This run uses the ASAP7 PDK with modified .lib files. The gates' delay, capacitance and power values were changed, so the results differ from those of the original ASAP7. The other PDK files (.lef, .gds, wire RC) are unchanged.

--- config.mk ---
export PLATFORM = asap7
export DESIGN_NAME = video_out_packer
export DESIGN_NICKNAME = d
export VERILOG_FILES = /design/src/rtl/video_out_packer.sv
export SDC_FILE = /design/constraint.sdc
export NUM_CORES = 1
export LEC_CHECK = 0
export ABC_AREA = 0
export BC_NLDM_LIB_FILES = /design/modified/asap7sc7p5t_AO_RVT_FF_nldm_211120.lib /design/modified/asap7sc7p5t_INVBUF_RVT_FF_nldm_220122.lib /design/modified/asap7sc7p5t_OA_RVT_FF_nldm_211120.lib /design/modified/asap7sc7p5t_SIMPLE_RVT_FF_nldm_211120.lib /design/modified/asap7sc7p5t_SEQ_RVT_FF_nldm_220123.lib
export BUFFER_PORTS_ARGS = -buffer_cell BUFx2_ASAP7_75t_R
export CELL_PAD_IN_SITES_DETAIL_PLACEMENT = 1
export CELL_PAD_IN_SITES_GLOBAL_PLACEMENT = 2
export CORE_MARGIN = 3
export CORE_UTILIZATION = 43
export CORNER = BC
export DETAILED_ROUTE_END_ITERATION = 7
export PLACE_DENSITY_LB_ADDON = 0.05
export SLEW_MARGIN = 10
export SYNTH_ARGS = -nofsm -noshare
export SYNTH_HDL_FRONTEND = slang
export SYNTH_SLANG_ARGS = --single-unit
--- constraint.sdc ---
# times in ps, capacitances in fF
create_clock -name clk -period 690 [get_ports clk]
set_input_delay 138 -clock clk [delete_from_list [all_inputs] [get_ports clk]]
set_output_delay 138 -clock clk [all_outputs]
set_load 0.5 [all_outputs]
--- src/rtl/video_out_packer.sv ---
// video_out_packer: re-frames a read-latency-1 pixel stream into Avalon-ST video with sop/eop from width/height.
// Define VIDEO_OUT_TYPE_HDR_EN to prefix each frame with a type-0 header beat.
module video_out_packer #(
    parameter int BITWIDTH   = 32,
    parameter int SKID_DEPTH = 4,
    parameter int SKID_AW    = 2
) (
    input  logic                clk,
    input  logic                rst,
    input  logic [BITWIDTH-1:0] in_data,
    input  logic                in_valid,
    output logic                in_ready,
    input  logic [15:0]         width,
    input  logic [15:0]         height,
    output logic [BITWIDTH-1:0] dout_data,
    output logic                dout_valid,
    input  logic                dout_ready,
    output logic                dout_sop,
    output logic                dout_eop,
    output logic                busy,
    output logic                frame_done,
    output logic                skid_overflow
);
`ifdef VIDEO_OUT_TYPE_HDR_EN
    typedef enum logic [1:0] {IDLE, HDR, ACTIVE, DONE} state_t;
`else
    typedef enum logic [1:0] {IDLE, ACTIVE, DONE} state_t;
`endif
    localparam logic [SKID_AW:0]   DEPTH = (SKID_AW+1)'(SKID_DEPTH);
    localparam logic [SKID_AW-1:0] LAST  = SKID_AW'(SKID_DEPTH - 1);

    state_t              state;
    logic [BITWIDTH-1:0] mem [SKID_DEPTH];
    logic [SKID_AW-1:0]  rd_ptr, wr_ptr;
    logic [SKID_AW:0]    occ;
    logic [15:0]         x, y, wm1, hm1;
    logic                rdy_d, active, hdr, full, rd, wr, first, last;

    always_comb begin
        active     = state == ACTIVE;
`ifdef VIDEO_OUT_TYPE_HDR_EN
        hdr        = state == HDR;
`else
        hdr        = 1'b0;
`endif
        full       = occ == DEPTH;
        first      = x == 16'd0 && y == 16'd0;
        last       = x == wm1 && y == hm1;
        dout_valid = hdr | (active & occ != '0);
        dout_data  = hdr ? '0 : mem[rd_ptr];
        rd         = active & occ != '0 & dout_ready;
        wr         = in_valid & (~full | rd);
        // counting the registered request reserves room for the beat still in flight
        in_ready   = active & ((occ + {{SKID_AW{1'b0}}, rdy_d}) < DEPTH);
`ifdef VIDEO_OUT_TYPE_HDR_EN
        dout_sop   = hdr;
`else
        dout_sop   = active & occ != '0 & first;
`endif
        dout_eop   = active & occ != '0 & last;
    end

    always_ff @(posedge clk)
        if (wr) mem[wr_ptr] <= in_data;

    always_ff @(posedge clk or negedge rst) begin
        if (!rst) begin
            state         <= IDLE;
            rd_ptr        <= '0;
            wr_ptr        <= '0;
            occ           <= '0;
            x             <= '0;
            y             <= '0;
            wm1           <= '0;
            hm1           <= '0;
            rdy_d         <= 1'b0;
            busy          <= 1'b0;
            frame_done    <= 1'b0;
            skid_overflow <= 1'b0;
        end else begin
            rdy_d      <= in_ready;
            frame_done <= 1'b0;
            if (wr) wr_ptr <= wr_ptr == LAST ? '0 : wr_ptr + 1'b1;
            if (rd) rd_ptr <= rd_ptr == LAST ? '0 : rd_ptr + 1'b1;
            occ <= occ + {{SKID_AW{1'b0}}, wr} - {{SKID_AW{1'b0}}, rd};
            if (in_valid & full & ~rd) skid_overflow <= 1'b1;
            case (state)
                IDLE: begin
                    wm1 <= width - 16'd1;
                    hm1 <= height - 16'd1;
                    x   <= '0;
                    y   <= '0;
                    if (width != 16'd0 && height != 16'd0) begin
`ifdef VIDEO_OUT_TYPE_HDR_EN
                        state <= HDR;
`else
                        state <= ACTIVE;
`endif
                        busy  <= 1'b1;
                    end
                end
`ifdef VIDEO_OUT_TYPE_HDR_EN
                HDR: if (dout_ready) state <= ACTIVE;
`endif
                ACTIVE: if (rd) begin
                    if (x == wm1) begin
                        x <= '0;
                        if (y == hm1) begin
                            y          <= '0;
                            state      <= DONE;
                            busy       <= 1'b0;
                            frame_done <= 1'b1;
                        end else y <= y + 16'd1;
                    end else x <= x + 16'd1;
                end
                default: state <= IDLE;
            endcase
        end
    end
endmodule

--- asap7_excerpts/config.mk ---
# From asap7/config.mk (excerpt)
# A value set with ?= is a default, which the design's own settings replace.
export DONT_USE_CELLS          = *x1p*_ASAP7* *xp*_ASAP7*
export DONT_USE_CELLS          += SDF* ICG*
export IO_PLACER_H             ?= M4
export IO_PLACER_V             ?= M5
export MIN_ROUTING_LAYER       ?= M2
export MIN_CLK_ROUTING_LAYER   ?= M4
export MAX_ROUTING_LAYER       ?= M7
--- asap7_excerpts/tech.lef ---
# From asap7/lef/asap7_tech_1x_201209.lef (excerpt)
LAYER M1
  TYPE ROUTING ;
  DIRECTION VERTICAL ;
  PITCH 0.036 ;
  WIDTH 0.018 ;
END M1
LAYER M2
  TYPE ROUTING ;
  DIRECTION HORIZONTAL ;
  WIDTH 0.018 ;
  PITCH 0.045 0.036 ;
END M2
LAYER M3
  TYPE ROUTING ;
  DIRECTION VERTICAL ;
  PITCH 0.036 ;
  WIDTH 0.018 ;
END M3
LAYER M4
  TYPE ROUTING ;
  DIRECTION HORIZONTAL ;
  PITCH 0.048 ;
  WIDTH 0.024 ;
END M4
LAYER M5
  TYPE ROUTING ;
  DIRECTION VERTICAL ;
  PITCH 0.048 ;
  WIDTH 0.024 ;
END M5
LAYER M6
  TYPE ROUTING ;
  DIRECTION HORIZONTAL ;
  PITCH 0.064 ;
  WIDTH 0.032 ;
END M6
LAYER M7
  TYPE ROUTING ;
  DIRECTION VERTICAL ;
  PITCH 0.064 ;
  WIDTH 0.032 ;
  TYPE ROUTING ;
  DIRECTION VERTICAL ;
END M7
# From asap7/lef/asap7sc7p5t_28_R_1x_220121a.lef (excerpt)
SITE asap7sc7p5t
  CLASS CORE ;
  SIZE 0.054 BY 0.270 ;
END asap7sc7p5t
--- asap7_excerpts/setRC.tcl ---
# From asap7/setRC.tcl (excerpt)
# Resistance in kohm and capacitance in fF, per um of wire. Final timing uses extracted values instead.
set_layer_rc -layer M2 -resistance 4.62311E-02 -capacitance 1.84542E-01
set_layer_rc -layer M3 -resistance 3.63251E-02 -capacitance 1.53955E-01
set_layer_rc -layer M4 -resistance 2.03083E-02 -capacitance 1.89434E-01
set_layer_rc -layer M5 -resistance 1.93005E-02 -capacitance 1.71593E-01
set_layer_rc -layer M6 -resistance 1.18619E-02 -capacitance 1.76146E-01
set_layer_rc -layer M7 -resistance 1.25311E-02 -capacitance 1.47030E-01
set_wire_rc -signal -resistance 3.23151E-02 -capacitance 1.73323E-01
set_wire_rc -clock -resistance 5.13971E-02 -capacitance 1.44549E-01
--- asap7_excerpts/modified/cells.lib ---
/* modified .lib (not the original values) */
/* Excerpt of the modified library that the flow read. Cells: for some kinds of gate, the type with
   the most instances after synthesis of the first run. It also covers part of the worst setup path
   after synthesis of the first run. Some of that path's arcs have their delay table, with only the
   index points near the path's slews and loads. Of an arc's conditions, only those that set its
   delay on the path are kept. The other tables are samples, cut to their first index points. All
   files have the units and conditions of the first. Everything else is left out. */
/* /design/modified/asap7sc7p5t_AO_RVT_FF_nldm_211120.lib (modified) */
library (asap7sc7p5t_AO_RVT_FF_nldm_211120) {
  delay_model : table_lookup;
  capacitive_load_unit (1,ff);
  leakage_power_unit : "1pW";
  time_unit : "1ps";
  voltage_unit : "1V";
  nom_voltage : 0.77;
  lu_table_template (delay_template_7x7_x1) {
    variable_1 : input_net_transition;
    variable_2 : total_output_net_capacitance;
  }
  power_lut_template (power_template_7x7_x1) {
    variable_1 : input_transition_time;
    variable_2 : total_output_net_capacitance;
  }
  cell (AO21x1_ASAP7_75t_R) {
    area : 0.08748;
    leakage_power () {
      value : 153.368;
    }
    pin (Y) {
      direction : output;
      function : "(A1 * A2) + (B)";
      max_capacitance : 46.08;
      internal_power () {
        related_pin : "B";
        when : "(!A1 * !A2)";
        rise_power (power_template_7x7_x1) {
          index_1 ("5, 10");
          index_2 ("0.72, 1.44, 2.88");
          values ( \
            "0.204283, 0.213894, 0.222228", \
            "0.194474, 0.202383, 0.211009" \
          );
        }
      }
    }
    pin (A1) {
      direction : input;
      capacitance : 0.899012;
    }
    pin (A2) {
      direction : input;
      capacitance : 0.919551;
    }
    pin (B) {
      direction : input;
      capacitance : 0.919971;
    }
  }
  cell (AOI21x1_ASAP7_75t_R) {
    area : 0.11664;
    pin (Y) {
      direction : output;
      function : "(!A1 * !B) + (!A2 * !B)";
      max_capacitance : 23.04;
      timing () {
        related_pin : "A2";
        timing_sense : negative_unate;
        timing_type : combinational;
        cell_rise (delay_template_7x7_x1) {
          index_1 ("5, 10, 20");
          index_2 ("0.36, 0.72, 1.44");
          values ( \
            "5.09666, 5.83348, 7.26721", \
            "5.97947, 6.7571, 8.21036", \
            "7.2341, 8.15006, 9.82913" \
          );
        }
      }
    }
    pin (A1) {
      direction : input;
      capacitance : 1.7977;
    }
    pin (A2) {
      direction : input;
      capacitance : 1.58017;
    }
    pin (B) {
      direction : input;
      capacitance : 1.80035;
    }
  }
}
/* /design/modified/asap7sc7p5t_INVBUF_RVT_FF_nldm_220122.lib (modified) */
library (asap7sc7p5t_INVBUF_RVT_FF_nldm_211120) {
  lu_table_template (delay_template_7x7_x1) {
    variable_1 : input_net_transition;
    variable_2 : total_output_net_capacitance;
  }
  cell (BUFx2_ASAP7_75t_R) {
    area : 0.0729;
    leakage_power () {
      value : 135.687;
    }
    pin (Y) {
      direction : output;
      function : "A";
      max_capacitance : 92.16;
      timing () {
        related_pin : "A";
        timing_sense : positive_unate;
        timing_type : combinational;
        cell_fall (delay_template_7x7_x1) {
          index_1 ("10, 20, 40");
          index_2 ("5.76, 11.52, 23.04");
          values ( \
            "14.9322, 19.8596, 29.4258", \
            "17.1595, 22.0569, 31.6179", \
            "20.7188, 25.6805, 35.2537" \
          );
        }
      }
    }
    pin (A) {
      direction : input;
      capacitance : 0.565501;
    }
  }
  cell (INVx1_ASAP7_75t_R) {
    area : 0.04374;
    leakage_power () {
      value : 39.7918;
    }
    pin (Y) {
      direction : output;
      function : "!A";
      max_capacitance : 46.08;
      timing () {
        related_pin : "A";
        timing_sense : negative_unate;
        timing_type : combinational;
        cell_rise (delay_template_7x7_x1) {
          index_1 ("5, 10");
          index_2 ("0.72, 1.44, 2.88");
          values ( \
            "5.5599, 7.67398, 11.8137", \
            "7.14212, 9.4742, 13.5953" \
          );
        }
      }
    }
    pin (A) {
      direction : input;
      capacitance : 0.717902;
    }
  }
}
/* /design/modified/asap7sc7p5t_OA_RVT_FF_nldm_211120.lib (modified) */
library (asap7sc7p5t_OA_RVT_FF_nldm_211120) {
  lu_table_template (delay_template_7x7_x1) {
    variable_1 : input_net_transition;
    variable_2 : total_output_net_capacitance;
  }
  cell (OA211x2_ASAP7_75t_R) {
    area : 0.11664;
    leakage_power () {
      value : 179.088;
    }
    pin (Y) {
      direction : output;
      function : "(A1 * B * C) + (A2 * B * C)";
      max_capacitance : 92.16;
      timing () {
        related_pin : "A1";
        timing_sense : positive_unate;
        timing_type : combinational;
        cell_rise (delay_template_7x7_x1) {
          index_1 ("5, 10, 20");
          index_2 ("1.44, 2.88");
          values ( \
            "20.1334, 23.1332", \
            "21.6098, 24.5102", \
            "24.4526, 27.4233" \
          );
        }
      }
    }
    pin (A1) {
      direction : input;
      capacitance : 0.622341;
    }
    pin (A2) {
      direction : input;
      capacitance : 0.655982;
    }
    pin (B) {
      direction : input;
      capacitance : 0.50257;
    }
    pin (C) {
      direction : input;
      capacitance : 0.51435;
    }
  }
}
/* /design/modified/asap7sc7p5t_SIMPLE_RVT_FF_nldm_211120.lib (modified) */
library (asap7sc7p5t_SIMPLE_RVT_FF_nldm_250407) {
  lu_table_template (delay_template_7x7) {
    variable_1 : input_net_transition;
    variable_2 : total_output_net_capacitance;
  }
  power_lut_template (power_template_7x7) {
    variable_1 : input_transition_time;
    variable_2 : total_output_net_capacitance;
  }
  cell (AND3x1_ASAP7_75t_R) {
    area : 0.08748;
    cell_leakage_power : 119.937;
    leakage_power () {
      value : 119.937;
    }
    pin (Y) {
      direction : output;
      function : "(A * B * C)";
      max_capacitance : 46.08;
      timing () {
        related_pin : "A";
        timing_sense : positive_unate;
        timing_type : combinational;
        cell_rise (delay_template_7x7) {
          index_1 ("5, 10, 20");
          index_2 ("0.72, 1.44, 2.88");
          values ( \
            "18.7602, 21.8093, 27.0157", \
            "20.2559, 23.2879, 28.4862", \
            "23.2205, 26.2685, 31.4832" \
          );
        }
      }
    }
    pin (A) {
      direction : input;
      capacitance : 0.653322;
    }
    pin (B) {
      direction : input;
      capacitance : 0.612447;
    }
    pin (C) {
      direction : input;
      capacitance : 0.645417;
    }
  }
  cell (FAx1_ASAP7_75t_R) {
    area : 0.20412;
    cell_leakage_power : 196.331;
    leakage_power () {
      value : 196.331;
    }
    pin (CON) {
      direction : output;
      function : "(!A * !B) + (!A * !CI) + (!B * !CI)";
      max_capacitance : 46.08;
      timing () {
        related_pin : "A";
        timing_sense : negative_unate;
        timing_type : combinational;
        cell_rise (delay_template_7x7) {
          index_1 ("5, 10, 20");
          index_2 ("0.72, 1.44");
          values ( \
            "12.501, 15.8651", \
            "13.7064, 17.0818", \
            "15.9112, 19.2865" \
          );
        }
      }
    }
    pin (SN) {
      direction : output;
      function : "(A * B * !CI) + (A * !B * CI) + (!A * B * CI) + (!A * !B * !CI)";
      max_capacitance : 46.08;
    }
    pin (A) {
      direction : input;
      capacitance : 2.86059;
    }
    pin (B) {
      direction : input;
      capacitance : 3.13877;
    }
    pin (CI) {
      direction : input;
      capacitance : 2.31181;
    }
  }
  cell (NAND2x1_ASAP7_75t_R) {
    area : 0.08748;
    cell_leakage_power : 173.064;
    leakage_power () {
      value : 173.064;
    }
    pin (Y) {
      direction : output;
      function : "(!A) + (!B)";
      max_capacitance : 46.08;
      timing () {
        related_pin : "A";
        timing_sense : negative_unate;
        timing_type : combinational;
        cell_rise (delay_template_7x7) {
          index_1 ("5, 10, 20");
          index_2 ("0.72, 1.44");
          values ( \
            "5.89375, 7.41547", \
            "7.13942, 8.67023", \
            "9.34367, 11.1651" \
          );
        }
      }
    }
    pin (A) {
      direction : input;
      capacitance : 1.52136;
    }
    pin (B) {
      direction : input;
      capacitance : 1.52358;
    }
  }
  cell (NOR2x1_ASAP7_75t_R) {
    area : 0.08748;
    cell_leakage_power : 81.195;
    leakage_power () {
      value : 81.195;
    }
    pin (Y) {
      direction : output;
      function : "(!A * !B)";
      max_capacitance : 46.08;
      timing () {
        related_pin : "B";
        timing_sense : negative_unate;
        timing_type : combinational;
        cell_rise (delay_template_7x7) {
          index_1 ("20, 40");
          index_2 ("1.44, 2.88");
          values ( \
            "9.522, 13.0947", \
            "12.0846, 16.7497" \
          );
        }
      }
      internal_power () {
        related_pin : "B";
        rise_power (power_template_7x7) {
          index_1 ("5, 10, 20");
          index_2 ("0.72, 1.44");
          values ( \
            "0.553638, 0.566433", \
            "0.539413, 0.550023", \
            "0.536899, 0.542283" \
          );
        }
      }
    }
    pin (A) {
      direction : input;
      capacitance : 1.11123;
    }
    pin (B) {
      direction : input;
      capacitance : 1.12627;
    }
  }
  cell (OR3x1_ASAP7_75t_R) {
    area : 0.08748;
    cell_leakage_power : 174.008;
    leakage_power () {
      value : 174.008;
    }
    pin (Y) {
      direction : output;
      function : "(A) + (B) + (C)";
      max_capacitance : 46.08;
    }
    pin (A) {
      direction : input;
      capacitance : 0.804045;
    }
    pin (B) {
      direction : input;
      capacitance : 0.75422;
    }
    pin (C) {
      direction : input;
      capacitance : 0.79491;
    }
  }
  cell (OR4x1_ASAP7_75t_R) {
    area : 0.10206;
    pin (Y) {
      direction : output;
      function : "(A) + (B) + (C) + (D)";
      max_capacitance : 46.08;
      timing () {
        related_pin : "D";
        timing_sense : positive_unate;
        timing_type : combinational;
        cell_fall (delay_template_7x7) {
          index_1 ("10, 20, 40");
          index_2 ("1.44, 2.88");
          values ( \
            "32.9372, 38.2505", \
            "34.6482, 39.9612", \
            "37.4029, 42.7925" \
          );
        }
      }
    }
    pin (A) {
      direction : input;
      capacitance : 0.808024;
    }
    pin (B) {
      direction : input;
      capacitance : 0.754783;
    }
    pin (C) {
      direction : input;
      capacitance : 0.753171;
    }
    pin (D) {
      direction : input;
      capacitance : 0.775445;
    }
  }
  cell (OR5x1_ASAP7_75t_R) {
    area : 0.11664;
    pin (Y) {
      direction : output;
      function : "(A) + (B) + (C) + (D) + (E)";
      max_capacitance : 46.08;
      timing () {
        related_pin : "E";
        timing_sense : positive_unate;
        timing_type : combinational;
        cell_fall (delay_template_7x7) {
          index_1 ("5, 10, 20, 40");
          index_2 ("0.72, 1.44, 2.88, 5.76");
          values ( \
            "35.6044, 39.1922, 45.0135, 54.6196", \
            "36.5486, 40.1275, 45.9612, 55.56", \
            "38.1921, 41.7738, 47.5993, 57.1838", \
            "40.8789, 44.4774, 50.3088, 59.929" \
          );
        }
      }
    }
    pin (A) {
      direction : input;
      capacitance : 0.697828;
    }
    pin (B) {
      direction : input;
      capacitance : 0.642648;
    }
    pin (C) {
      direction : input;
      capacitance : 0.640183;
    }
    pin (D) {
      direction : input;
      capacitance : 0.640682;
    }
    pin (E) {
      direction : input;
      capacitance : 0.690828;
    }
  }
  cell (TIEHIx1_ASAP7_75t_R) {
    area : 0.04374;
    cell_leakage_power : 1.95455;
    leakage_power () {
      value : 1.95455;
    }
    pin (H) {
      direction : output;
      function : "1";
    }
  }
  cell (XNOR2x2_ASAP7_75t_R) {
    area : 0.16038;
    cell_leakage_power : 234.635;
    leakage_power () {
      value : 234.635;
    }
    pin (Y) {
      direction : output;
      function : "(A * B) + (!A * !B)";
      max_capacitance : 92.16;
      timing () {
        related_pin : "B";
        timing_sense : negative_unate;
        timing_type : combinational;
        when : "!A";
        cell_fall (delay_template_7x7) {
          index_1 ("10, 20");
          index_2 ("1.44, 2.88");
          values ( \
            "33.4881, 36.8546", \
            "35.9715, 39.3397" \
          );
        }
      }
    }
    pin (A) {
      direction : input;
      capacitance : 1.62336;
    }
    pin (B) {
      direction : input;
      capacitance : 1.52151;
    }
  }
}
/* /design/modified/asap7sc7p5t_SEQ_RVT_FF_nldm_220123.lib (modified) */
library (asap7sc7p5t_SEQ_RVT_FF_nldm_220123) {
  lu_table_template (delay_template_7x7) {
    variable_1 : input_net_transition;
    variable_2 : total_output_net_capacitance;
  }
  power_lut_template (passive_power_template_7x1) {
    variable_1 : input_transition_time;
  }
  cell (DFFHQNx1_ASAP7_75t_R) {
    area : 0.2916;
    leakage_power () {
      value : 352.633;
    }
    pin (QN) {
      direction : output;
      function : "IQN";
      max_capacitance : 46.08;
      timing () {
        related_pin : "CLK";
        timing_sense : non_unate;
        timing_type : rising_edge;
        cell_rise (delay_template_7x7) {
          index_1 ("5, 10, 20");
          index_2 ("0.72, 1.44, 2.88");
          values ( \
            "30.0419, 33.0067, 37.8543", \
            "31.4417, 34.3712, 39.2243", \
            "33.7236, 36.6902, 41.5369" \
          );
        }
      }
    }
    pin (CLK) {
      direction : input;
      capacitance : 0.642072;
      internal_power () {
        when : "(!D * !QN)";
        fall_power (passive_power_template_7x1) {
          index_1 ("5, 10");
          values ( \
            "0.883225, 0.876096" \
          );
        }
      }
    }
    pin (D) {
      direction : input;
      capacitance : 0.76426;
    }
    ff (IQN,IQNN) {
      clocked_on : "CLK";
      next_state : "!D";
    }
  }
}
Results with the modified .lib:
# After elaboration in Yosys (flattened, before gate mapping)
# Memories as Yosys holds them, arrays and structs flattened.
# Index checks and enable logic that the tools add are counted.
dict set report classes {
  n_reduce_logical 14
  n_bitwise 11
  addsub 9
  n_mux 25
  div 0
  multipliers 0
  magnitude_cmp 1
  n_eq_ne 10
  n_shift 0
}
# operator n
set op_table {}
lappend op_table {{2-to-1 mux 16 bit} 5}
lappend op_table {{case mux 16 bit (2 select lines)} 2}
lappend op_table {{adder 16 x 1 -> 16 bit, second input constant} 2}
lappend op_table {{equality test 16 bit} 2}
lappend op_table {{zero test 16 bit} 2}
lappend op_table {{nonzero test 16 bit} 2}
lappend op_table {{subtractor 16 x 1 -> 16 bit, second input constant} 2}
lappend op_table {{2-to-1 mux 2 bit} 6}
lappend op_table {{2-to-1 mux 1 bit} 10}
lappend op_table {{bitwise AND 1 bit} 8}
lappend op_table {{adder 3 x 1 -> 3 bit} 2}
lappend op_table {{!= test 2 x 1 -> 1 bit, second input constant} 3}
lappend op_table {{AND reduction 5 bit} 1}
lappend op_table {{adder 2 x 1 -> 2 bit, second input constant} 2}
lappend op_table {{equality test 2 bit, second input constant} 2}
lappend op_table {{case mux 2 bit (2 select lines)} 1}
lappend op_table {{AND reduction 4 bit} 1}
lappend op_table {{equality test 3 bit, second input constant} 1}
lappend op_table {{logical AND 1 bit} 3}
lappend op_table {{< comparator 3 bit, second input constant} 1}
lappend op_table {{AND reduction 3 bit} 1}
lappend op_table {{nonzero test 3 bit} 1}
lappend op_table {{subtractor 3 x 1 -> 3 bit} 1}
lappend op_table {{equality test 2 x 1 -> 1 bit, second input constant} 1}
lappend op_table {{other kinds (7)} 8}
dict set report totals {
  inputBits 68
  word_cells 83
  ram_bits 128
  reg_bits 77
  rom_bits 0
  latchBits 0
  output_inout_bits 39
  memories 1
}
# memory depth width read_ports rd_clocked_by_memory_dff write_ports line
set memory_table {}
lappend memory_table {mem 4 32 1 0 1 33} ;# logic [BITWIDTH-1:0] mem [SKID_DEPTH];

# Longest topological paths before layout
# Gate-level depths: netlist of the first run.
dict set report logic_depth {
  word_depth 7
  depth_mapped 11
  mapped_depth_nobuf 9
}

# Worst setup path after synthesis of the first run
# Ideal clock, no wire load.
dict set report synth_timing {
  path_kind {input -> register}
  from {in height[4]}
  to {reg hm1[13]}
  slack_ps 343.7
  t_arrival_ps 333.1
  setup_time_ps 13.2
  stages 7
  n_path_buf 1
  t_required_ps 676.8
  path_cell_list {OR5x1 OR5x1 BUFx2 OR4x1 NOR2x1 XNOR2x2 AOI21x1}
}
dict set report synth_between {
  elab_chain_len 1
}
# element line
set synth_rtl {}
lappend synth_rtl {{from (decl)} 14} ;# input logic [15:0] height,
lappend synth_rtl {{subtractor 16 x 1 -> 16 bit} 90} ;# hm1 <= height - 16'd1;
lappend synth_rtl {{to (signal assigned)} 90}
lappend synth_rtl {{to (decl)} 36} ;# logic [15:0] x, y, wm1, hm1;
# Every way passes these cells.
# A chain may end at the register's enable or synchronous reset.

# Final worst setup path of the first run
dict set report layout_timing {
  from {reg y[8]}
  to {out dout_eop}
}
dict set report layout_between {
  elab_chain_len 3
}
# element line
set layout_rtl {}
lappend layout_rtl {{from (decl)} 36}
lappend layout_rtl {{from (signal assigned)} 113} ;# end else y <= y + 16'd1;
lappend layout_rtl {{equality test 16 bit} 48} ;# last = x == wm1 && y == hm1;
lappend layout_rtl {{logical AND 1 bit} 48}
lappend layout_rtl {{bitwise AND 1 bit} 60} ;# dout_eop = active & occ != '0 & last;
lappend layout_rtl {{to (decl)} 19} ;# output logic dout_eop,
# Every way passes these cells.

# Use of the excerpt's cells after synthesis of the first run
# cell n area_um2
set synth_cell_usage {}
lappend synth_cell_usage {AO21x1 203 17.758}
lappend synth_cell_usage {NOR2x1 166 14.522}
lappend synth_cell_usage {DFFHQNx1 128 37.325}
lappend synth_cell_usage {INVx1 86 3.762}
lappend synth_cell_usage {BUFx2 84 6.124}
lappend synth_cell_usage {NAND2x1 65 5.686}
lappend synth_cell_usage {XNOR2x2 52 8.340}
lappend synth_cell_usage {OA211x2 41 4.782}
lappend synth_cell_usage {AND3x1 33 2.887}
lappend synth_cell_usage {OR3x1 31 2.712}
lappend synth_cell_usage {AOI21x1 19 2.216}
lappend synth_cell_usage {OR4x1 15 1.531}
lappend synth_cell_usage {OR5x1 7 0.816}
lappend synth_cell_usage {FAx1 1 0.204}
lappend synth_cell_usage {TIEHIx1 1 0.044}
lappend synth_cell_usage {{types not in the excerpt (18)} 186 41.553}
lappend synth_cell_usage {total 1118 150.261}

# Cell delays on the worst setup path before layout of the first run
# Ideal clock, no wire load.
dict set report synth_launch {
  path_kind {input -> register}
  input_arrival_ps 138.0
}
# cell pins edge_in_out input_transition_ps load_fF arc_delay_ps t_out_ps
set synth_arcs {}
lappend synth_arcs {OR5x1 {E to Y} {fall to fall} 0.0 4.71 50.2 188.2}
lappend synth_arcs {OR5x1 {E to Y} {fall to fall} 35.4 0.57 39.5 227.6}
lappend synth_arcs {BUFx2 {A to Y} {fall to fall} 12.0 6.95 16.4 244.0}
lappend synth_arcs {OR4x1 {D to Y} {fall to fall} 14.3 2.50 37.6 281.6}
lappend synth_arcs {NOR2x1 {B to Y} {fall to rise} 21.3 1.52 9.9 291.5}
lappend synth_arcs {XNOR2x2 {B to Y} {rise to fall} 12.7 1.58 34.5 326.0}
lappend synth_arcs {AOI21x1 {A2 to Y} {fall to rise} 11.6 0.77 7.1 333.1}
dict set report synth_path_end {
  t_arrival_ps 333.1
  t_required_ps 676.8
  slack_ps 343.7
}

Results with the modified .lib:
==> results of run 1 <==
-- state kept, by name (all words and copies together), names as in the netlist --
signal,count
x,16
hm1,16
wr_ptr,2
wm1,16
mem,128
skid_overflow,1
frame_done,1
rd_ptr,2
y,16
occ,3
state,2
rdy_d,1
busy,1
-- cell usage after synthesis (all sizes together), types with 15 or more instances --
cell	number	area (um2)
AO21	203	17.76
DFFHQN	128	37.32
OAI21	28	3.266
OA211	41	4.782
AND4	16	1.633
NOR2	166	14.52
AOI21	19	2.216
AND2	15	1.312
DFFASRHQN	77	29.19
INV	86	3.762
BUF	88	6.532
XNOR2	52	8.340
OR3	31	2.712
AND3	35	3.091
OR4	16	1.648
NAND2	65	5.686
-- layer usage --
metal / global-route usage [%] / share of wire (%) / up-vias
M4: 2.293 / 8.4 / 94
M6: 0 / 0 / 0
M5: 1.683 / 4.2 / 0
M1: - / - / 3917
M7: 0 / 0 / -
M3: 11.49 / 45 / 313
M2: 13.63 / 42 / 5295
-- how the worst min path moves through the flow --
stage                        startpoint  slack [ps]             to
after floorplan           skid_overflow          34  skid_overflow
after global placement           hm1[3]          39         hm1[3]
after detailed placement         hm1[8]          39         hm1[8]
after CTS                        hm1[8]          39         hm1[8]
after global routing             hm1[8]          40         hm1[8]
final                           hm1[10]          39        hm1[10]
-- area by class of cell --
| type | instances | area (um2) | area share (%) |
|---|---|---|---|
| multi-input combinational | 738 | 73.44 | 44.08 |
| sequential | 205 | 66.51 | 39.92 |
| timing repair buffer | 116 | 9.069 | 5.443 |
| clock buffer | 39 | 5.861 | 3.518 |
| tap | 136 | 3.966 | 2.380 |
| inverter | 86 | 3.762 | 2.258 |
| tie | 77 | 3.368 | 2.021 |
| clock inverter | 11 | 0.6415 | 0.3850 |
-- cell families (layout without fill, tap and decap cells) --
| logic type | Yosys count | count (layout) | synth area share, % |
|---|---|---|---|
| AO/OA/AOI/OAI | 310 | 310 | 20.14 |
| XOR/XNOR | 61 | 61 | 6.511 |
| adder cells (fa/ha/maj) | 1 | 1 | 0.1358 |
| buffers and inverters | 174 | 252 | 6.850 |
| flip-flops | 205 | 205 | 44.27 |
| other | 1 | 77 | 0.02911 |
| AND/OR/NAND/NOR | 366 | 366 | 22.06 |
-- power breakdown --
| group | switching (mW) | internal [mW] | leakage, nW |
|---|---|---|---|
| sequential | 0.156 | 0.860 | 66.8 |
| clock | 0.192 | 0.298 | 8.22 |
| combinational | 0.476 | 0.686 | 103 |
-- critical path: stages (launching register included) --
cell         delay, ps
DFFASRHQNx1         64
XNOR2x2             38
AND4x1              26
AND5x1              32
AND4x1              40
AND2x2              24
BUFx2                9
==> impl_metrics.toml, run 1 <==
[timing]
setup_viol = 0
finClkSkew_ps = 4.028
drv_slew = 0
fmax_mhz = 2348
finalCritPeriodShare_pct = 61.72
min_period_ps = 425.9
hold_viol_final = 0
fin_setup_tns_ps = 0
max_slew.worst_pin.slew_ps = 199.4
timing.hold.ws_ps = 38.78
rsz0062_at_grt = "no"
max-slew-margin-rel_pct = 37.68
finalWorstSetupSlack_ps = 264.1

[critical_path]
rr_startpoint = "state[0]"
r2r_cells = 7
cp_max_fo = 9
cp_data_arrival_time_ps = 288
rrSetupSlack_ps = 340
reg2reg_to = "mem[0][12]"
critPathCapture = "dout_eop"
cp_data_required_time_ps = 552
endpoint_kind = "output pin"
crit_type = "reg2out"
critPathLaunch = "y[8]"
cp-start-kind = "flop"

[detailed_routing]
num_vias = 9619
routed-wl-m4_um = 260
dr.pass1.iters = 3
drt-total-wl_um = 3086
route.detailed.drc = 0
wire_per_inst_um = 2.192
wl_m2_um = 1300
drt_iter0_markers = 199
route.m3.wl_um = 1396
via_per_inst = 6.832
ant_nets = 0

[finish]
drive_above_1_share_pct = 24.06
fill_cells = 2269
fin_util_pct = 48.71
final_common_cell = "AO21x1"
design_area_um2 = 166.6
diodes = 0
fin_nets = 1320
syn2layout_area_growth_pct = 10.89
final_cell_mix = "AO21x1, NOR2x1, DFFHQNx1, BUFx2, INVx1"
final_cells = 1408

[synth]
synthesis.area_um2 = 150.3
async_reset_ff_share_pct = 37.56
ys_warn_count = 1
synth_cells = 1118
ys_types = 33
synth.yosys.seq_area_share_pct = 44.27
synth.avg_cell_area_um2 = 0.1344
synthFlopType = "DFFHQNx1"
ys_ff_latch = 205

[cts]
hold_buffers = 0
htree_levels = 1
cts_tree = "built"
cts_root_buf = "BUFx4"
cts-resized-gates = 0
cts_max_path_buffers = 3
post-cts-setup-buffers = 0
cts.sinks = 205
insertion_delay_ps = 51
cts.clk_slew.worst_paths_ps = 9
numCtsBuffers = 27

[placement]
dp.cells = 1357
place.gp.congestion = 0.5419
placed_area_um2 = 159.8
io_buffers = 106
post-place-ws_ps = 298.9
hpwl_um = 2184

[floorplanning]
core_um2 = 342.0
ios = 107
dieArea_um2 = 609.7
die_h_um = 24.69
row_count = 68
initial_core_util_pct = 43.93
die_x_um = 24.69

[power_and_ir_drop]
powerDensity_nw_per_um2 = 16010
power.leakage_nw = 177.6
finalPower_mw = 2.668
peakVddDrop_mv = 4.160

[grt]
grt_pass1_vias = 9274
grt_max_degree = 87
overflow = 0
grtUsageTotal_pct = 5.968
grt_first_pass_wirelength_um = 4850

[job]
max_cap_viol_count = 0

[worst_hold_path]
hold_depth = 1
hp-class = "reg2reg"

[status]
status = "finished, final reports clean"
Note: power is estimated with default switching activity, not from simulation.
==> run 2: changes to the inputs <==
--- a/config.mk
+++ b/config.mk
@@ -11,7 +11,7 @@
 export CELL_PAD_IN_SITES_DETAIL_PLACEMENT = 1
 export CELL_PAD_IN_SITES_GLOBAL_PLACEMENT = 2
 export CORE_MARGIN = 3
-export CORE_UTILIZATION = 43
+export CORE_UTILIZATION = 40
 export CORNER = BC
 export DETAILED_ROUTE_END_ITERATION = 7
 export PLACE_DENSITY_LB_ADDON = 0.05
==> constraint.sdc (replaced) <==
# times in ps, capacitances in fF
create_clock -name clk -period 400 [get_ports clk]
set_input_delay 80 -clock clk [delete_from_list [all_inputs] [get_ports clk]]
set_output_delay 80 -clock clk [all_outputs]
set_load 0.5 [all_outputs]
Results with the modified .lib:
==> impl_metrics.toml, run 2 (synthesis gave the netlist of run 1 again) <==
[status]
status = "finished, final reports clean"

[power_and_ir_drop]
peakVddDrop_mv = 8.331
power.leakage_nw = 180.0
powerDensity_nw_per_um2 = 27870

[detailed_routing]
ant_nets = 0
wire_per_inst_um = 2.234
route.detailed.drc = 0
via_per_inst = 6.834
num_vias = 9711
drt-total-wl_um = 3174
dr.pass1.iters = 4
drt_iter0_markers = 200

[floorplanning]
core_um2 = 365.4
ios = 107
initial_core_util_pct = 41.13
dieArea_um2 = 644.2
row_count = 70
die_h_um = 25.38
die_x_um = 25.38

[cts]
insertion_delay_ps = 51
cts.clk_slew.worst_paths_ps = 10
cts_max_path_buffers = 3
cts_root_buf = "BUFx4"
numCtsBuffers = 28
cts_tree = "built"
htree_levels = 1
hold_buffers = 0
post-cts-setup-buffers = 0
cts-resized-gates = 0
cts.sinks = 205

[finish]
top_register = "mem"
drive_above_1_share_pct = 24.82
fin_nets = 1328
final_common_cell = "AO21x1"
syn2layout_area_growth_pct = 11.97
fill_cells = 2387
multiInputGateArea_um2 = 73.44
diodes = 0
ff_latch_area_um2 = 66.51
final_cell_mix = "AO21x1, NOR2x1, DFFHQNx1, BUFx2, INVx1"
fin_util_pct = 46.05
largest_reg_flops = 128

[timing]
fmax_mhz = 2731
hold_viol_final = 0
finalCritPeriodShare_pct = 91.54
setup_viol = 0
finClkSkew_ps = 3.904
drv_slew = 0
rsz0062_at_grt = "no"
fin_setup_tns_ps = 0
max-slew-margin-rel_pct = 51.97
max_slew.worst_pin.slew_ps = 153.7
min_period_ps = 366.2

[grt]
overflow = 0
grtUsageTotal_pct = 5.838
grt_pass1_vias = 9309
grt_first_pass_wirelength_um = 4942
grt_max_degree = 78

[critical_path]
r2r_cells = 6
path_delay_family = "simple AND/OR/NAND/NOR gates"
worstPathCellList = "XNOR2x2 -> AND4x1 -> AND5x1 -> AND4x1 -> AND2x2 -> BUFx2"
critPathLaunch = "y[8]"
rr_startpoint = "y[1]"
critPathCapture = "dout_eop"
crit_buf_inv = 1
crit_cells = 6
reg2reg_to = "y[14]"
cp_max_fo = 9
crit_type = "reg2out"
slowest_stage = "DFFASRHQNx1"
rrSetupSlack_ps = 88
endpoint_kind = "output pin"
crit_top_cell = "AND4x1"
cp-start-kind = "flop"
cp_data_arrival_time_ps = 286
cp_data_required_time_ps = 320
max_stage_delay_ps = 63

[placement]
io_buffers = 106
hpwl_um = 2226
place.gp.congestion = 0.5566

[worst_hold_path]
hp-class = "in2async"

[job]
max_cap_viol_count = 0
run 2: final cells by class:
type | count | share of cell area (%)
tie cells | 77 | 2.002
clock buffers | 47 | 4.125
well taps | 140 | 2.426
inverters | 86 | 2.236
repair buffers | 123 | 5.823
multi-input cells | 738 | 43.65
clock inverters | 5 | 0.2080
flip-flops and latches | 205 | 39.53
run 2: through the flow:
| step | worst slack, ps | total power [mW] | cells | cell area (um2) | hold WS, ps |
|---|---|---|---|---|---|
| floorplan | 111.7 | 3.494 | 1194 | 153.6 | 33.75 |
| global placement | 82.21 | 3.799 | 1368 | 160.7 | 38.88 |
| detailed placement | 80.82 | 3.808 | 1369 | 161.0 | 39.15 |
| CTS | 31.88 | 4.735 | 1421 | 168.3 | 37.77 |
| global route | 25.13 | 4.856 | 1421 | 168.3 | 31.62 |
| finish | 33.84 | 4.690 | 1421 | 168.3 | 32.68 |
run 2: per-layer routing:
layer	vias to the layer above	part of all wire, %	track usage, %	wire length (um)
M3	320	44	10.90	1405
M4	104	8.6	2.427	274
M5	4	4.7	1.933	148
M1	3934	-	-	-
M6	0	0	0	0
M2	5349	42	13.31	1345
M7	-	0	0	0
run 2: worst reg2reg max path: stages, from the launching register on:
cell and delay [ps]:
DFFASRHQNx1 54, OR4x2 53, OR5x1 63, OR4x1 49, OR5x1 47, OAI21x1 11, OA211x2 22
run 2: worst min-delay path by stage:
| stage | to | start | slack [ps] | cells after the start |
|---|---|---|---|---|
| after detailed placement | hm1[2] | hm1[2] | 39 | 1 |
| after global routing | hm1[13] | rst | 32 | 2 |
| after floorplan | skid_overflow | skid_overflow | 34 | 1 |
| final | hm1[13] | rst | 33 | 2 |
| after global placement | hm1[2] | hm1[2] | 39 | 1 |
| after CTS | wm1[14] | width[14] | 38 | 3 |
run 2: where the power goes:
group / internal, mW / switching, mW
sequential: 1.48 / 0.271
combinational: 1.19 / 0.823
clock: 0.590 / 0.335
==> run 3: changes to the inputs <==
--- a/config.mk
+++ b/config.mk
@@ -15,6 +15,7 @@
 export CORNER = BC
 export DETAILED_ROUTE_END_ITERATION = 7
 export PLACE_DENSITY_LB_ADDON = 0.05
+export RECOVER_POWER = 50
 export SLEW_MARGIN = 10
 export SYNTH_ARGS = -nofsm -noshare
 export SYNTH_HDL_FRONTEND = slang
Results with the modified .lib:
==> impl_metrics.toml, run 3 (synthesis gave the netlist of run 1 again) <==
[cts]
cts_root_buf = "BUFx4"
cts-resized-gates = 0
hold_buffers = 0
cts.sinks = 205
htree_levels = 1
cts_max_path_buffers = 3
numCtsBuffers = 28
insertion_delay_ps = 51
cts_tree = "built"
cts.clk_slew.worst_paths_ps = 10
post-cts-setup-buffers = 0

[critical_path]
max_stage_delay_ps = 62
cp_max_fo = 9
cp_data_arrival_time_ps = 286
crit_top_cell = "AND4x1"
crit_type = "reg2out"
r2r_cells = 6
endpoint_kind = "output pin"
cp_data_required_time_ps = 320
slowest_stage = "DFFASRHQNx1"
cp-start-kind = "flop"
worstPathCellList = "XNOR2x2 -> AND4x1 -> AND5x1 -> AND4x1 -> AND2x2 -> BUFx2"

[worst_hold_path]
hold_depth = 1
hp-class = "reg2reg"

[placement]
hpwl_um = 2226
place.gp.congestion = 0.5566
dp.cells = 1369
io_buffers = 106

[floorplanning]
ios = 107
die_x_um = 25.38
dieArea_um2 = 644.2
initial_core_util_pct = 41.13
die_h_um = 25.38
core_um2 = 365.4
row_count = 70

[finish]
fin_util_pct = 45.99
final_cell_mix = "AO21x1, NOR2x1, DFFHQNx1, BUFx2, INVx1"
fin_nets = 1328
drive_above_1_share_pct = 24.75
syn2layout_area_growth_pct = 11.82
diodes = 0
top_register = "mem"
largest_reg_flops = 128
final_cells = 1421
final_common_cell = "AO21x1"

[detailed_routing]
wl_m2_um = 1350
drt_iter0_markers = 194
num_vias = 9720
drt-total-wl_um = 3176
wire_per_inst_um = 2.235
routed-wl-m4_um = 274
via_per_inst = 6.840
ant_nets = 0
dr.pass1.iters = 4
route.detailed.drc = 0
route.m3.wl_um = 1402

[grt]
grt_pass1_vias = 9309
use_m2_pct = 13.31
overflow = 0
grt_max_degree = 78
use_m4_pct = 2.427
m3_usage_pct = 10.90
grtUsageTotal_pct = 5.838
grt-busiest-layer = "M2"
grt_first_pass_wirelength_um = 4942

[job]
max_cap_viol_count = 0

[timing]
min_period_ps = 365.9
fmax_mhz = 2733
max_slew.worst_pin.slew_ps = 261.6
hold_viol_final = 0
drv_slew = 0
rsz0062_at_grt = "no"
fin_setup_tns_ps = 0
finClkSkew_ps = 3.887
max-slew-margin-rel_pct = 18.24
setup_viol = 0
finalCritPeriodShare_pct = 91.47

[power_and_ir_drop]
peakVddDrop_mv = 8.265
powerDensity_nw_per_um2 = 27880
power.leakage_nw = 179.3

[status]
status = "finished, final reports clean"
## run 3: cell types whose count changed in the layout (fill, tap and decap cells not counted)
cell    before  now
AND3x1      31   32
AND3x2       4    3
BUFx2      111  118
BUFx3        9    4
BUFx6f      10    8
## run 3: cell type report
class                   instances  area (um2)
clock buffers                  47       6.940
clock inverters                 5      0.3499
fillers                      2386       197.4
inverters                      86       3.762
multi-input cells             738       73.42
flip-flops and latches        205       66.51
well taps                     140       4.082
tie cells                      77       3.368
repair buffers                123       9.579
## run 3: where the power goes
group          internal [mW]  leakage, nW  switching, mW  total [mW]
sequential              1.48         66.8          0.270        1.75
clock                  0.590         9.34          0.334       0.925
combinational           1.18          103          0.822        2.01
total                   3.26          179           1.43        4.68
## run 3: final timing paths
kind,endpoint,slack (ps),from
max,dout_eop,34,y[8]
min,hm1[2],39,hm1[2]
max reg2reg,y[14],89,y[1]
min reg2reg,hm1[2],39,hm1[2]
max in group asynchronous,y[9],267,rst
min in group asynchronous,hm1[13],66,rst
## run 3: metal layers
layer / part of all wire (%) / vias up
M1: - / 3934
M3: 44 / 316
M5: 4.7 / 4
M6: 0 / 0
M2: 43 / 5362
M4: 8.6 / 104
M7: 0 / -
## run 3: per-stage QoR
step	setup WS, ps	instance area (um2)	hold slack [ps]	power [mW]
finish	34.13	168.0	39.02	4.685
global route	25.13	168.0	36.62	4.853
global placement	82.21	160.7	38.88	3.799
detailed placement	80.82	161.0	39.15	3.808
CTS	31.88	168.3	37.77	4.735
floorplan	111.7	153.6	33.75	3.494
## run 3: worst max-delay path, delay by kind of cell (launching register included)
kind                      cells  cell delay, ps
and+or+nand+nor               4             124
DFF                           1              62
xor gates and xnor gates      1              37
buffers and inverters         1              10
